==> src/rtl/risc5_intc_timer_if.sv <==
// CPU data-bus view of the interrupt controller / timer register window.
// The CPU side drives address and strobes; the peripheral answers with hit and read data.
interface risc5_intc_timer_if;
  logic [23:0] adr;
  logic        rd;
  logic        wr;
  logic        ben;
  logic [31:0] wdata;
  logic        hit;
  logic [31:0] rdata;

  modport master (output adr, rd, wr, ben, wdata, input hit, rdata);
  modport slave  (input adr, rd, wr, ben, wdata, output hit, rdata);
endinterface

==> src/rtl/risc5_intc_timer.sv <==
// Memory-mapped interrupt controller with millisecond timer for the RISC5 I/O window.
// Produces a fresh irq rising edge after each acknowledge while requests remain.
module risc5_intc_timer #(
  parameter logic [23:0] BASE       = 24'hFFFFC0,
  parameter int          CLK_PER_MS = 25000
) (
  input  logic                  clk,
  input  logic                  rst,
  risc5_intc_timer_if.slave     bus,
  input  logic [6:0]            src,
  output logic                  irq
);

  localparam logic [19:0] PRESC_RLD = 20'(CLK_PER_MS - 1);
  localparam logic [2:0]  OFF_PEND  = 3'd0;
  localparam logic [2:0]  OFF_ENB   = 3'd1;
  localparam logic [2:0]  OFF_MSCNT = 3'd2;
  localparam logic [2:0]  OFF_CMP   = 3'd3;
  localparam logic [2:0]  OFF_VEC   = 3'd4;

  typedef enum logic [1:0] {
    IDLE   = 2'b00,
    ASSERT = 2'b01,
    GAP    = 2'b10
  } state_t;

  logic [7:0]  pend_q, pend_d, enb_q, enb_d;
  logic [31:0] mscnt_q, mscnt_d, cmp_q, cmp_d;
  logic [19:0] presc_q, presc_d;
  logic [6:0]  sync1_q, sync2_q, prev_q;
  logic [1:0]  arm_q, arm_d;
  state_t      state_q, state_d;

  logic [2:0]  off;
  logic        we, tick, cmp_evt, act, ackw;
  logic [31:0] mscnt_inc;
  logic [6:0]  rise;
  logic [7:0]  req, clr;
  logic [2:0]  vec_idx;
  logic        unused_ok;

  assign unused_ok = ^{bus.adr[1:0], bus.rd};

  assign bus.hit = (bus.adr[23:5] == BASE[23:5]);
  assign off     = bus.adr[4:2];
  assign we      = bus.wr & bus.hit & ~bus.ben;
  assign ackw    = we & ((off == OFF_PEND) | (off == OFF_ENB));

  // Edge detection stays blind until the synchronizer has refilled after reset,
  // so a source already high at reset release is not mistaken for an event.
  assign rise = (arm_q == 2'd3) ? (sync2_q & ~prev_q) : 7'd0;

  assign tick      = (presc_q == 20'd0);
  assign mscnt_inc = mscnt_q + 32'd1;
  assign req       = pend_q & enb_q;
  assign act       = |req;
  assign irq       = state_q[0];

  always_comb begin
    vec_idx = 3'd0;
    for (int i = 7; i >= 0; i--) begin
      if (req[i]) vec_idx = 3'(i);
    end
  end

  always_comb begin
    bus.rdata = 32'd0;
    if (bus.hit) begin
      case (off)
        OFF_PEND:  bus.rdata = {24'd0, pend_q};
        OFF_ENB:   bus.rdata = {24'd0, enb_q};
        OFF_MSCNT: bus.rdata = mscnt_q;
        OFF_CMP:   bus.rdata = cmp_q;
        OFF_VEC:   bus.rdata = {act, 28'd0, vec_idx};
        default:   bus.rdata = 32'd0;
      endcase
    end
  end

  always_comb begin
    enb_d   = enb_q;
    cmp_d   = cmp_q;
    mscnt_d = mscnt_q;
    presc_d = tick ? PRESC_RLD : presc_q - 20'd1;
    cmp_evt = 1'b0;
    clr     = 8'd0;
    arm_d   = (arm_q == 2'd3) ? arm_q : arm_q + 2'd1;

    if (we && off == OFF_ENB) enb_d = bus.wdata[7:0];
    if (we && off == OFF_CMP) cmp_d = bus.wdata;
    if (we && off == OFF_PEND) clr = bus.wdata[7:0];

    // A software load beats a same-cycle tick: no increment, no compare event.
    if (we && off == OFF_MSCNT) begin
      mscnt_d = bus.wdata;
      presc_d = PRESC_RLD;
    end else if (tick) begin
      mscnt_d = mscnt_inc;
      cmp_evt = (mscnt_inc == cmp_q);
    end

    pend_d = (pend_q & ~clr) | {rise, cmp_evt};
  end

  always_comb begin
    state_d = state_q;
    case (state_q)
      IDLE:    if (act) state_d = ASSERT;
      ASSERT:  if (ackw) state_d = GAP;
               else if (!act) state_d = IDLE;
      GAP:     state_d = act ? ASSERT : IDLE;
      default: state_d = IDLE;
    endcase
  end

  always_ff @(posedge clk or negedge rst) begin
    if (!rst) begin
      pend_q  <= 8'd0;
      enb_q   <= 8'd0;
      mscnt_q <= 32'd0;
      cmp_q   <= 32'd0;
      presc_q <= PRESC_RLD;
      sync1_q <= 7'd0;
      sync2_q <= 7'd0;
      prev_q  <= 7'd0;
      arm_q   <= 2'd0;
      state_q <= IDLE;
    end else begin
      pend_q  <= pend_d;
      enb_q   <= enb_d;
      mscnt_q <= mscnt_d;
      cmp_q   <= cmp_d;
      presc_q <= presc_d;
      sync1_q <= src;
      sync2_q <= sync1_q;
      prev_q  <= sync2_q;
      arm_q   <= arm_d;
      state_q <= state_d;
    end
  end

endmodule

==> src/flat_wrapper.sv <==
// flat-port wrapper written by rule: the top's interface ports become plain ports
module risc5_intc_timer_flat 
#(
  parameter logic [23:0] BASE       = 24'hFFFFC0,
  parameter int          CLK_PER_MS = 25000
)
  (clk, rst, src, irq, bus_adr, bus_rd, bus_wr, bus_ben, bus_wdata, bus_hit, bus_rdata);
  risc5_intc_timer_if bus_i ();
  input  logic clk;
  input  logic rst;
  input  logic [6:0] src;
  output logic irq;
  input wire logic [$bits(bus_i.adr)-1:0] bus_adr;
  input wire logic [$bits(bus_i.rd)-1:0] bus_rd;
  input wire logic [$bits(bus_i.wr)-1:0] bus_wr;
  input wire logic [$bits(bus_i.ben)-1:0] bus_ben;
  input wire logic [$bits(bus_i.wdata)-1:0] bus_wdata;
  output wire logic [$bits(bus_i.hit)-1:0] bus_hit;
  output wire logic [$bits(bus_i.rdata)-1:0] bus_rdata;
  assign bus_i.adr = bus_adr;
  assign bus_i.rd = bus_rd;
  assign bus_i.wr = bus_wr;
  assign bus_i.ben = bus_ben;
  assign bus_i.wdata = bus_wdata;
  assign bus_hit = bus_i.hit;
  assign bus_rdata = bus_i.rdata;
  risc5_intc_timer #(.BASE(BASE), .CLK_PER_MS(CLK_PER_MS)) u_core (.clk(clk), .rst(rst), .bus(bus_i), .src(src), .irq(irq));
endmodule
==> config.mk <==
export PLATFORM = asap7
export DESIGN_NAME = risc5_intc_timer_flat
export DESIGN_NICKNAME = d
export VERILOG_FILES = /design/src/rtl/risc5_intc_timer_if.sv /design/src/rtl/risc5_intc_timer.sv /design/src/flat_wrapper.sv
export SDC_FILE = /design/constraint.sdc
export NUM_CORES = 1
export LEC_CHECK = 0
export BUFFER_PORTS_ARGS = -buffer_cell BUFx2_ASAP7_75t_R
export CELL_PAD_IN_SITES_DETAIL_PLACEMENT = 1
export CELL_PAD_IN_SITES_GLOBAL_PLACEMENT = 2
export CORE_MARGIN = 1.5
export CORE_UTILIZATION = 37
export CORNER = TC
export CTS_CLUSTER_SIZE = 14
export DETAILED_ROUTE_END_ITERATION = 7
export PLACE_DENSITY_LB_ADDON = 0.1
export SETUP_SLACK_MARGIN = 15.0
export SLEW_MARGIN = 0
export SYNTH_ARGS = -nofsm -noshare
export SYNTH_HDL_FRONTEND = slang
export SYNTH_SLANG_ARGS = --single-unit
==> constraint.sdc <==
# times in ps, capacitances in fF
create_clock -name clk -period 342 [get_ports clk]
set_input_delay 34.2 -clock clk [delete_from_list [all_inputs] [get_ports clk]]
set_output_delay 34.2 -clock clk [all_outputs]
set_load 0.5 [all_outputs]
==> flow_metrics.py, run 1 <==
metrics = {
    "worst_setup_path": {
        "crit_path_end_kind": "flip-flop",
        "crit_type": "flip-flop to flip-flop",
        "critPathMaxFanout": 6,
        "r2r_slack_ps": -19,
        "cp.arrival_ps": 426,
        "crit_start": "u_core.mscnt_q[11]$_DFFE_PN0P_",
        "cp-start-kind": "flip-flop",
        "crit_required_ps": 407,
        "worstReg2RegStart": "u_core.mscnt_q[11]$_DFFE_PN0P_",
    },
    "synth": {
        "ys_async_sr_fraction": 1.000,
        "netlist_area_um2": 114.7,
        "yosysUniqueCellTypes": 41,
        "syn_area_per_cell_um2": 0.1459,
        "synth_top_flop_cell": "DFFASRHQNx1",
        "ys_seq_area_frac": 0.4133,
        "yosysWarningCount": 1,
        "synth_seq_cells": 125,
        "synthCells": 786,
    },
    "job": {
        "maxCapViolations": 0,
    },
    "route": {
        "dr_wl_m3_um": 1665,
        "dr.first_iter.drc_count": 156,
        "wl_per_cell_um": 2.322,
        "wirelength_um": 3197,
        "antenna_left": 0,
        "dr.pass1.iters": 4,
        "route.detailed.drc": 0,
        "wl_m2_um": 1277,
        "route.m4.wl_um": 170,
        "viasPerCell": 6.825,
        "routed-via-count": 9398,
    },
    "global_routing": {
        "grt_pass1_wl_um": 4811,
        "grt_max_degree": 47,
        "grt_use_total": 0.08990,
        "grt_overflow": 0,
        "grt_pass1_vias": 8739,
    },
    "final_layout": {
        "drive_gt1_frac": 0.5012,
        "final_nets": 1304,
        "insertedDiodeCount": 0,
        "design_area_um2": 156.0,
        "area_delta_synth_final_pct": 36.06,
    },
    "clock_tree": {
        "clockBufferDepth": 2,
        "clkTransAtPathRegs_ps": 17,
        "cts_tree": "done",
        "cts_sinks": 125,
        "cts-root-buf": "BUFx4",
        "h-tree-depth": 4,
        "cts_buffers": 17,
        "clk_latency_ps": 85,
    },
    "sta": {
        "rsz0062_at_grt": "true",
        "finalWorstSetupSlack_ps": -19.25,
        "finClkSkew_ps": 5.982,
        "setup_violations": 3,
        "tns_ps": -42.33,
        "clock.fmax_mhz": 2768,
        "hold_viol_final": 0,
        "post-route-period-util": 1.056,
        "slew_headroom": 0.4229,
        "fin_crit_ps": 361.3,
        "whs_ps": 3.509,
        "worst_pin_slew_ps": 184.7,
        "drv_slew": 0,
    },
    "placed_design": {
        "gp_congestion": 0.5938,
        "post-place-ws_ps": -15.18,
        "io_buffers": 98,
        "place_area_um2": 137.9,
        "dpl.hpwl_um": 2349,
    },
    "run_status": {
        "violations": "setup timing",
        "status": "finished with violations",
    },
    "power_and_ir_drop": {
        "p_per_area_nw_per_um2": 5530,
        "ir_drop_v": 0.002864,
        "power_leakage_uw": 0.1575,
    },
    "die": {
        "die_area_um2": 424.5,
        "dieHeight_um": 20.60,
        "rows": 64,
        "core-area_um2": 303.3,
        "start_util": 0.3781,
        "die_x_um": 20.60,
        "ios": 102,
    },
    "min_path": {
        "min_from": "bus_adr[4]",
        "hp-class": "input pin to flip-flop",
    },
}
==> final timing paths <==
path | to | cells after the start
max | u_core.pend_q[0]$_DFF_PN0_ | 7
min reg2reg | u_core.sync2_q[1]$_DFF_PN0_ | 1
max in group asynchronous | u_core.presc_q[1]$_DFF_PN1_ | 5
min in group asynchronous | u_core.presc_q[2]$_DFF_PN1_ | 5
min | u_core.state_q[1]$_DFFE_PN0P_ | 3
max reg2reg | u_core.pend_q[0]$_DFF_PN0_ | 7
==> registers in the layout (all words and copies together) (netlist names) <==
register        count
u_core.prev_q       7
u_core.pend_q       8
u_core.sync2_q      7
u_core.presc_q     20
u_core.state_q      2
u_core.sync1_q      7
u_core.mscnt_q     32
u_core.cmp_q       32
u_core.enb_q        8
u_core.arm_q        2
==> critical path, stage by stage (launching register included) <==
cell and delay (ps):
DFFASRHQNx1 71, OR4x1 56, OR4x2 61, OR2x2 32, XNOR2x2 29, AND4x1 31, AND5x1 38, AO21x2 21
==> Yosys cell counts (all sizes together), types with 4 or more instances <==
library cell  count  share of area
AND2             59          0.045
AND3             29          0.022
AND4             16          0.014
AND5             11          0.011
AO21             36          0.028
AO22              9          0.010
AO32             15          0.015
AOI21             7         0.0071
AOI211            4         0.0061
BUF              49          0.033
DFFASRHQN       125           0.41
INV              62          0.024
NAND2            58          0.044
NOR2             19          0.015
NOR3              4         0.0056
OA21             66          0.059
OA211             8         0.0081
OA22              4         0.0051
OAI21            18          0.018
OAI22            32          0.041
OR2              11         0.0084
OR3              39          0.030
OR4              21          0.019
OR5               4         0.0041
XNOR2            52          0.073
XOR2             16          0.022
==> where the power goes <==
| part | internal, uW | leakage [uW] | switching, uW |
|---|---|---|---|
| Clock | 248 | 0.00717 | 211 |
| Sequential | 326 | 0.0228 | 0.992 |
| Combinational | 32.9 | 0.128 | 43.7 |
==> cell usage in the layout (no fill, tap or decap), types with 5 or more instances in the layout <==
| master | synthesis | layout |
|---|---|---|
| XOR2x2 | 16 | 16 |
| AO22x1 | 9 | 9 |
| OA21x2 | 66 | 66 |
| BUFx6f | 1 | 16 |
| DFFASRHQNx1 | 125 | 125 |
| OAI22x1 | 32 | 32 |
| BUFx2 | 38 | 194 |
| AO21x1 | 35 | 35 |
| NAND2x1 | 58 | 56 |
| OR3x1 | 37 | 37 |
| TIEHIx1 | 1 | 125 |
| XNOR2x2 | 52 | 52 |
| AO32x1 | 15 | 15 |
| OAI21x1 | 18 | 18 |
| AND5x1 | 11 | 8 |
| INVx1 | 62 | 62 |
| OA211x2 | 8 | 8 |
| BUFx10 | 0 | 17 |
| INVx4 | 0 | 5 |
| AND2x2 | 59 | 56 |
| AOI21x1 | 7 | 7 |
| NOR2x1 | 18 | 16 |
| AND3x1 | 28 | 27 |
| AND4x1 | 16 | 14 |
| OR4x1 | 20 | 20 |
| OR2x2 | 11 | 11 |
| BUFx3 | 9 | 143 |
==> logic make-up after synthesis <==
family | share of synthesized area
AND/OR/NAND/NOR | 0.2216
flip-flops | 0.4133
XOR/XNOR | 0.09512
other | 0.0003815
AO/OA/AOI/OAI | 0.2126
buffers and inverters | 0.05697
==> through the flow <==
step             util  instances  total power, uW
2_1_floorplan       -        910            360.8
3_3_place_gp   0.4546       1199            391.2
3_5_place_dp   0.4546       1199            391.6
4_1_cts        0.5052       1351            866.7
5_1_grt        0.5144       1377            886.2
6_report       0.5144       1377            862.7
==> layout make-up <==
type / count / area (um2)
fillers: 2124 / 147.3
multi-input cells: 549 / 61.94
flip-flops and latches: 125 / 47.39
repair buffers: 356 / 29.32
tie cells: 125 / 5.468
clock buffers: 19 / 3.747
well taps: 128 / 3.732
inverters: 62 / 2.712
clock inverters: 13 / 1.706
==> per-layer routing <==
| layer | global-route usage | share of wire |
|---|---|---|
| M5 | 0.02059 | 0.026 |
| M4 | 0.02091 | 0.053 |
| M2 | 0.2003 | 0.40 |
| M7 | 0 | 0 |
| M6 | 0 | 0 |
| M3 | 0.1929 | 0.52 |
==> what timing repair did <==
action                                  CTS  global route
gates resized for setup                  13             8
setup buffers                            21            24
pin swaps                                16            21
hold buffers                             99             2
endpoints found under the setup margin   34            19
endpoints found under the hold margin   119             2
No activity file was read; power rests on OpenSTA's default activity.
==> run 2: changes to the inputs <==
CORE_MARGIN = default   (was 1.5)
CORE_UTILIZATION = 35   (was 37)
==> run 2 against run 1 <==
Net effect: the flow still finishes with violations (setup timing); via count fell by 1.3%; global-route usage rose by 0.59 points; non-clock buffer count fell by 9; sequential share of layout area rose by 0.15 points; die area fell by 4.8%; flip-flop and latch count did not move; critical path depth rose by 1; clock skew barely moved; hold slack improved by 2.3 ps.
==> flow_metrics.py, run 2 (synthesis results as in run 1) <==
metrics = {
    "final_layout": {
        "multi_input_area_um2": 61.83,
        "final_cells": 1371,
        "final_common_cell": "BUFx2",
        "insertedDiodeCount": 0,
        "final_cell_mix": "BUFx2 (200), BUFx3 (128), DFFASRHQNx1 (125), TIEHIx1 (125), OA21x2 (66)",
        "top_regs": "u_core.cmp_q (32), u_core.mscnt_q (32), u_core.presc_q (20)",
        "area_delta_synth_final_pct": 35.41,
        "final_nets": 1295,
        "fill_cells": 2197,
        "drive_gt1_frac": 0.4972,
        "register_area_um2": 47.39,
    },
    "route": {
        "wl_per_cell_um": 2.305,
        "route.detailed.drc": 0,
        "antenna_left": 0,
        "routed-via-count": 9274,
        "wirelength_um": 3160,
        "dr.pass1.iters": 4,
        "dr.first_iter.drc_count": 156,
        "viasPerCell": 6.764,
    },
    "clock_tree": {
        "clk_latency_ps": 87,
        "cts_sinks": 125,
        "clockBufferDepth": 2,
        "cts_buffers": 17,
        "cts_tree": "done",
        "clkTransAtPathRegs_ps": 16,
        "h-tree-depth": 4,
        "cts-root-buf": "BUFx4",
    },
    "sta": {
        "fin_crit_ps": 361.3,
        "setup_violations": 4,
        "finClkSkew_ps": 5.984,
        "drv_slew": 0,
        "finalWorstSetupSlack_ps": -19.25,
        "hold_viol_final": 0,
        "slew_headroom": 0.3677,
        "rsz0062_at_grt": "true",
        "worst_pin_slew_ps": 202.3,
        "clock.fmax_mhz": 2768,
        "post-route-period-util": 1.056,
    },
    "worst_setup_path": {
        "r2r_slack_ps": -19,
        "crit_required_ps": 409,
        "timing.rr.end": "u_core.pend_q[0]$_DFF_PN0_",
        "reg2reg_depth": 8,
        "worstReg2RegStart": "u_core.mscnt_q[6]$_DFFE_PN0P_",
        "critPathMaxFanout": 8,
        "worstSetupEndpoint": "u_core.pend_q[0]$_DFF_PN0_",
        "crit_start": "u_core.mscnt_q[6]$_DFFE_PN0P_",
        "cp.arrival_ps": 428,
        "crit_path_end_kind": "flip-flop",
        "crit_type": "flip-flop to flip-flop",
        "cp-start-kind": "flip-flop",
    },
    "placed_design": {
        "dpl.hpwl_um": 2339,
        "io_buffers": 98,
        "dp.cells": 1197,
        "post-place-ws_ps": -15.70,
        "gp_congestion": 0.5820,
    },
    "die": {
        "die_x_um": 20.10,
        "die_area_um2": 404.0,
        "core-area_um2": 321.4,
        "start_util": 0.3567,
        "dieHeight_um": 20.10,
        "ios": 102,
        "rows": 66,
    },
    "power_and_ir_drop": {
        "ir_drop_v": 0.002395,
        "p_per_area_nw_per_um2": 5576,
        "power_leakage_uw": 0.1553,
    },
    "global_routing": {
        "grt_use_total": 0.09581,
        "grt_pass1_vias": 8926,
        "grt_max_degree": 61,
        "grt_pass1_wl_um": 4808,
        "grt_overflow": 0,
    },
    "min_path": {
        "hp-class": "input pin to flip-flop",
    },
    "run_status": {
        "status": "finished with violations",
        "violations": "setup timing",
    },
    "job": {
        "maxCapViolations": 0,
    },
}
==> run 2: cell types whose count changed in the layout (fill, tap and decap cells not counted), moves of 2 or more <==
| cell | delta |
|---|---|
| BUFx3 | -15 |
| INVx4 | -2 |
| BUFx10 | +2 |
| BUFx4f | -2 |
| BUFx2 | +6 |
==> run 2: metrics by stage <==
| stage | hold WS (ps) | power (uW) | instance area [um2] | setup TNS [ps] | util |
|---|---|---|---|---|---|
| 5_1_grt | 0.01224 | 891.1 | 155.3 | -99.21 | 0.4831 |
| 2_1_floorplan | 7.532 | 360.8 | 120.5 | -23.96 | - |
| 3_5_place_dp | 39.68 | 391.2 | 137.5 | -15.70 | 0.4277 |
| 6_report | 5.811 | 865.7 | 155.3 | -52.71 | 0.4831 |
| 3_3_place_gp | 39.58 | 391.1 | 137.5 | -13.73 | 0.4277 |
| 4_1_cts | 0.05444 | 871.9 | 152.9 | -80.16 | 0.4758 |
==> run 2: worst min path at each step <==
stage | from | end | slack (ps) | depth (start not counted)
final | bus_wdata[26] | u_core.mscnt_q[26]$_DFFE_PN0P_ | 6 | 4
after global routing | bus_wdata[26] | u_core.mscnt_q[26]$_DFFE_PN0P_ | 0.01 | 4
after CTS | bus_wdata[9] | u_core.cmp_q[9]$_DFFE_PN0P_ | 0.05 | 4
after detailed placement | src[1] | u_core.sync1_q[1]$_DFF_PN0_ | 40 | 1
after global placement | src[5] | u_core.sync1_q[5]$_DFF_PN0_ | 40 | 1
after floorplan | rst | u_core.presc_q[0]$_DFF_PN1_ | 8 | 0
==> run 2: cell type report <==
| type | count | area share |
|---|---|---|
| timing repair buffer | 347 | 0.1840 |
| tie | 125 | 0.03521 |
| sequential | 125 | 0.3052 |
| inverter | 62 | 0.01747 |
| clock inverter | 12 | 0.01080 |
| tap | 132 | 0.02479 |
| clock buffer | 19 | 0.02432 |
| multi-input combinational | 549 | 0.3983 |
==> run 2: what timing repair did <==
item / in CTS / in global routing
endpoints found under the hold margin: 123 / 4
gates resized for setup: 10 / 13
setup buffers: 23 / 13
hold buffers: 103 / 4
setup endpoints to repair: 37 / 34
pin swaps: 21 / 21
==> run 2: critical path, stage by stage (launching register included) <==
cell,delay [ps]
DFFASRHQNx1,71
OR4x1,49
OR3x2,46
BUFx6f,26
OR2x2,28
XNOR2x2,29
AND4x1,31
AND5x1,38
AO21x2,21
==> run 2: metal layers <==
| metal | vias to the layer above | wire, um | global-route usage |
|---|---|---|---|
| M7 | - | 0 | 0 |
| M6 | 0 | 0 | 0 |
| M5 | 0 | 86 | 0.02300 |
| M4 | 83 | 173 | 0.02311 |
| M3 | 346 | 1622 | 0.2036 |
| M2 | 5333 | 1277 | 0.2151 |
| M1 | 3512 | - | - |
==> run 2: power by group <==
group | switching, uW | leakage (uW) | internal [uW]
combinational | 43.6 | 0.125 | 33.6
sequential | 0.984 | 0.0228 | 326
clock | 211 | 0.00723 | 251
==> run 3: changes to the inputs <==
REMOVE_ABC_BUFFERS = 1   (was default)
==> run 3 against run 2 <==
Net effect: the run still ends with setup timing unresolved; flip-flop and latch count is the same; power rose by 0.63%; fmax decreased by 1.2%; clock power is 1% higher; critical path depth unchanged; routed wire length grew 2.2%; utilization rose by 0.69 points; global-route usage increased by 0.18 points; sequential power is essentially flat.
==> flow_metrics.py, run 3 (synthesis results as in run 1) <==
metrics = {
    "final_layout": {
        "drive_gt1_frac": 0.5032,
        "design_area_um2": 157.5,
        "final_nets": 1315,
        "final_cell_mix": "BUFx2 (208), BUFx3 (139), DFFASRHQNx1 (125), TIEHIx1 (125), OA21x2 (66)",
        "final_common_cell": "BUFx2",
        "final_cells": 1392,
        "area_delta_synth_final_pct": 37.36,
        "insertedDiodeCount": 0,
        "top_regs": "u_core.cmp_q (32), u_core.mscnt_q (32), u_core.presc_q (20)",
        "final_util": 0.4900,
    },
    "global_routing": {
        "grt_overflow": 0,
        "grt_pass1_wl_um": 4894,
        "grt_pass1_vias": 9134,
        "grt_use_total": 0.09763,
        "grt_max_degree": 60,
    },
    "sta": {
        "slew_headroom": 0.4066,
        "clock.fmax_mhz": 2735,
        "rsz0062_at_grt": "true",
        "fin_crit_ps": 365.6,
        "whs_ps": 3.853,
        "finalWorstSetupSlack_ps": -23.57,
        "hold_viol_final": 0,
        "worst_pin_slew_ps": 189.9,
        "tns_ps": -59.75,
        "setup_violations": 4,
        "post-route-period-util": 1.069,
        "finClkSkew_ps": 6.230,
        "drv_slew": 0,
    },
    "worst_setup_path": {
        "crit_type": "flip-flop to flip-flop",
        "timing.critical_path.buf_inv": 1,
        "crit_slowest_cell": "DFFASRHQNx1",
        "critPathMaxFanout": 4,
        "cp.arrival_ps": 433,
        "reg2reg_depth": 8,
        "timing.rr.end": "u_core.pend_q[0]$_DFF_PN0_",
        "r2r_slack_ps": -24,
        "crit_top_cell": "AND5x1",
        "crit_path_end_kind": "flip-flop",
        "critPathTopFamily": "simple AND/OR/NAND/NOR gates",
        "max_stage_delay_ps": 62,
        "crit_chain": "BUFx3, OR5x1, OR2x2, OR2x6, XNOR2x2, AND5x1, AND5x1, AO21x2",
        "worstReg2RegStart": "u_core.mscnt_q[8]$_DFFE_PN0P_",
        "crit_required_ps": 410,
        "cp-start-kind": "flip-flop",
    },
    "run_status": {
        "violations": "setup timing",
        "status": "finished with violations",
    },
    "route": {
        "route.m4.wl_um": 193,
        "route.detailed.drc": 0,
        "dr.first_iter.drc_count": 126,
        "routed-via-count": 9402,
        "dr.pass1.iters": 4,
        "antenna_left": 0,
        "wl_m2_um": 1266,
        "dr_wl_m3_um": 1683,
        "wl_per_cell_um": 2.319,
        "viasPerCell": 6.754,
        "wirelength_um": 3228,
    },
    "clock_tree": {
        "clkTransAtPathRegs_ps": 16,
        "clk_latency_ps": 88,
        "cts_tree": "done",
        "clockBufferDepth": 2,
        "h-tree-depth": 4,
        "cts_buffers": 17,
        "cts-root-buf": "BUFx4",
        "cts_sinks": 125,
    },
    "power_and_ir_drop": {
        "p_per_area_nw_per_um2": 5531,
        "power_leakage_uw": 0.1584,
        "ir_drop_v": 0.003275,
    },
    "placed_design": {
        "gp_congestion": 0.5927,
        "dp.cells": 1207,
        "dpl.hpwl_um": 2367,
        "io_buffers": 98,
        "place_area_um2": 138.0,
    },
    "die": {
        "core-area_um2": 321.4,
        "ios": 102,
        "die_area_um2": 404.0,
        "start_util": 0.3567,
        "dieHeight_um": 20.10,
        "die_x_um": 20.10,
        "rows": 66,
    },
    "min_path": {
        "hp-class": "input pin to flip-flop",
        "hold_end": "u_core.state_q[1]$_DFFE_PN0P_",
        "min_from": "bus_adr[4]",
        "whs_path_depth": 3,
    },
    "job": {
        "maxCapViolations": 0,
    },
}
-- run 3: worst min-delay path, cell delays in order --
cell	delay, ps
BUFx2	21
INVx1	20
AND5x1	28
-- run 3: power breakdown --
group,internal (uW),switching (uW),leakage [uW]
registers,326,1.04,0.0228
clock network,241,225,0.00720
logic,34.4,43.9,0.128
-- run 3: layer usage --
layer | share of wire | track usage
M2 | 0.39 | 0.2143
M3 | 0.52 | 0.2097
M4 | 0.060 | 0.02397
M5 | 0.026 | 0.02540
M6 | 0 | 0
M7 | 0 | 0
-- run 3: repair_timing --
item	4_1_cts	5_1_grt
cloned	1	0
setup buffers	20	18
hold buffers	101	14
endpoints found under the setup margin	30	23
pin swaps	33	21
gates resized for setup	14	14
hold endpoints to repair	133	21
-- run 3: how the worst max path moves through the flow --
stage,endpoint,slack [ps],start,cells past startpoint
after floorplan,u_core.cmp_q[1]$_DFFE_PN0P_,-245,bus_adr[3],6
after global placement,u_core.pend_q[0]$_DFF_PN0_,-25,u_core.mscnt_q[11]$_DFFE_PN0P_,8
after detailed placement,u_core.pend_q[0]$_DFF_PN0_,-27,u_core.mscnt_q[11]$_DFFE_PN0P_,8
after CTS,bus_rdata[31],-30,u_core.enb_q[6]$_DFFE_PN0P_,7
after global routing,bus_rdata[31],-35,u_core.enb_q[6]$_DFFE_PN0P_,7
final,u_core.pend_q[0]$_DFF_PN0_,-24,u_core.mscnt_q[8]$_DFFE_PN0P_,8
-- run 3: final cells by class --
class | instances | area (um2)
clock inverters | 14 | 2.581
inverters | 62 | 2.712
repair buffers | 366 | 30.05
flip-flops and latches | 125 | 47.39
well taps | 132 | 3.849
fillers | 2235 | 163.9
clock buffers | 18 | 3.543
tie cells | 125 | 5.468
multi-input cells | 550 | 61.91
-- run 3: metrics by stage --
| step | setup slack, ps | total power, uW |
|---|---|---|
| detailed placement | -27.07 | 391.4 |
| global placement | -25.05 | 391.1 |
| CTS | -30.28 | 874.7 |
| finish | -23.57 | 871.1 |
| floorplan | -244.9 | 360.4 |
| global route | -34.87 | 897.7 |
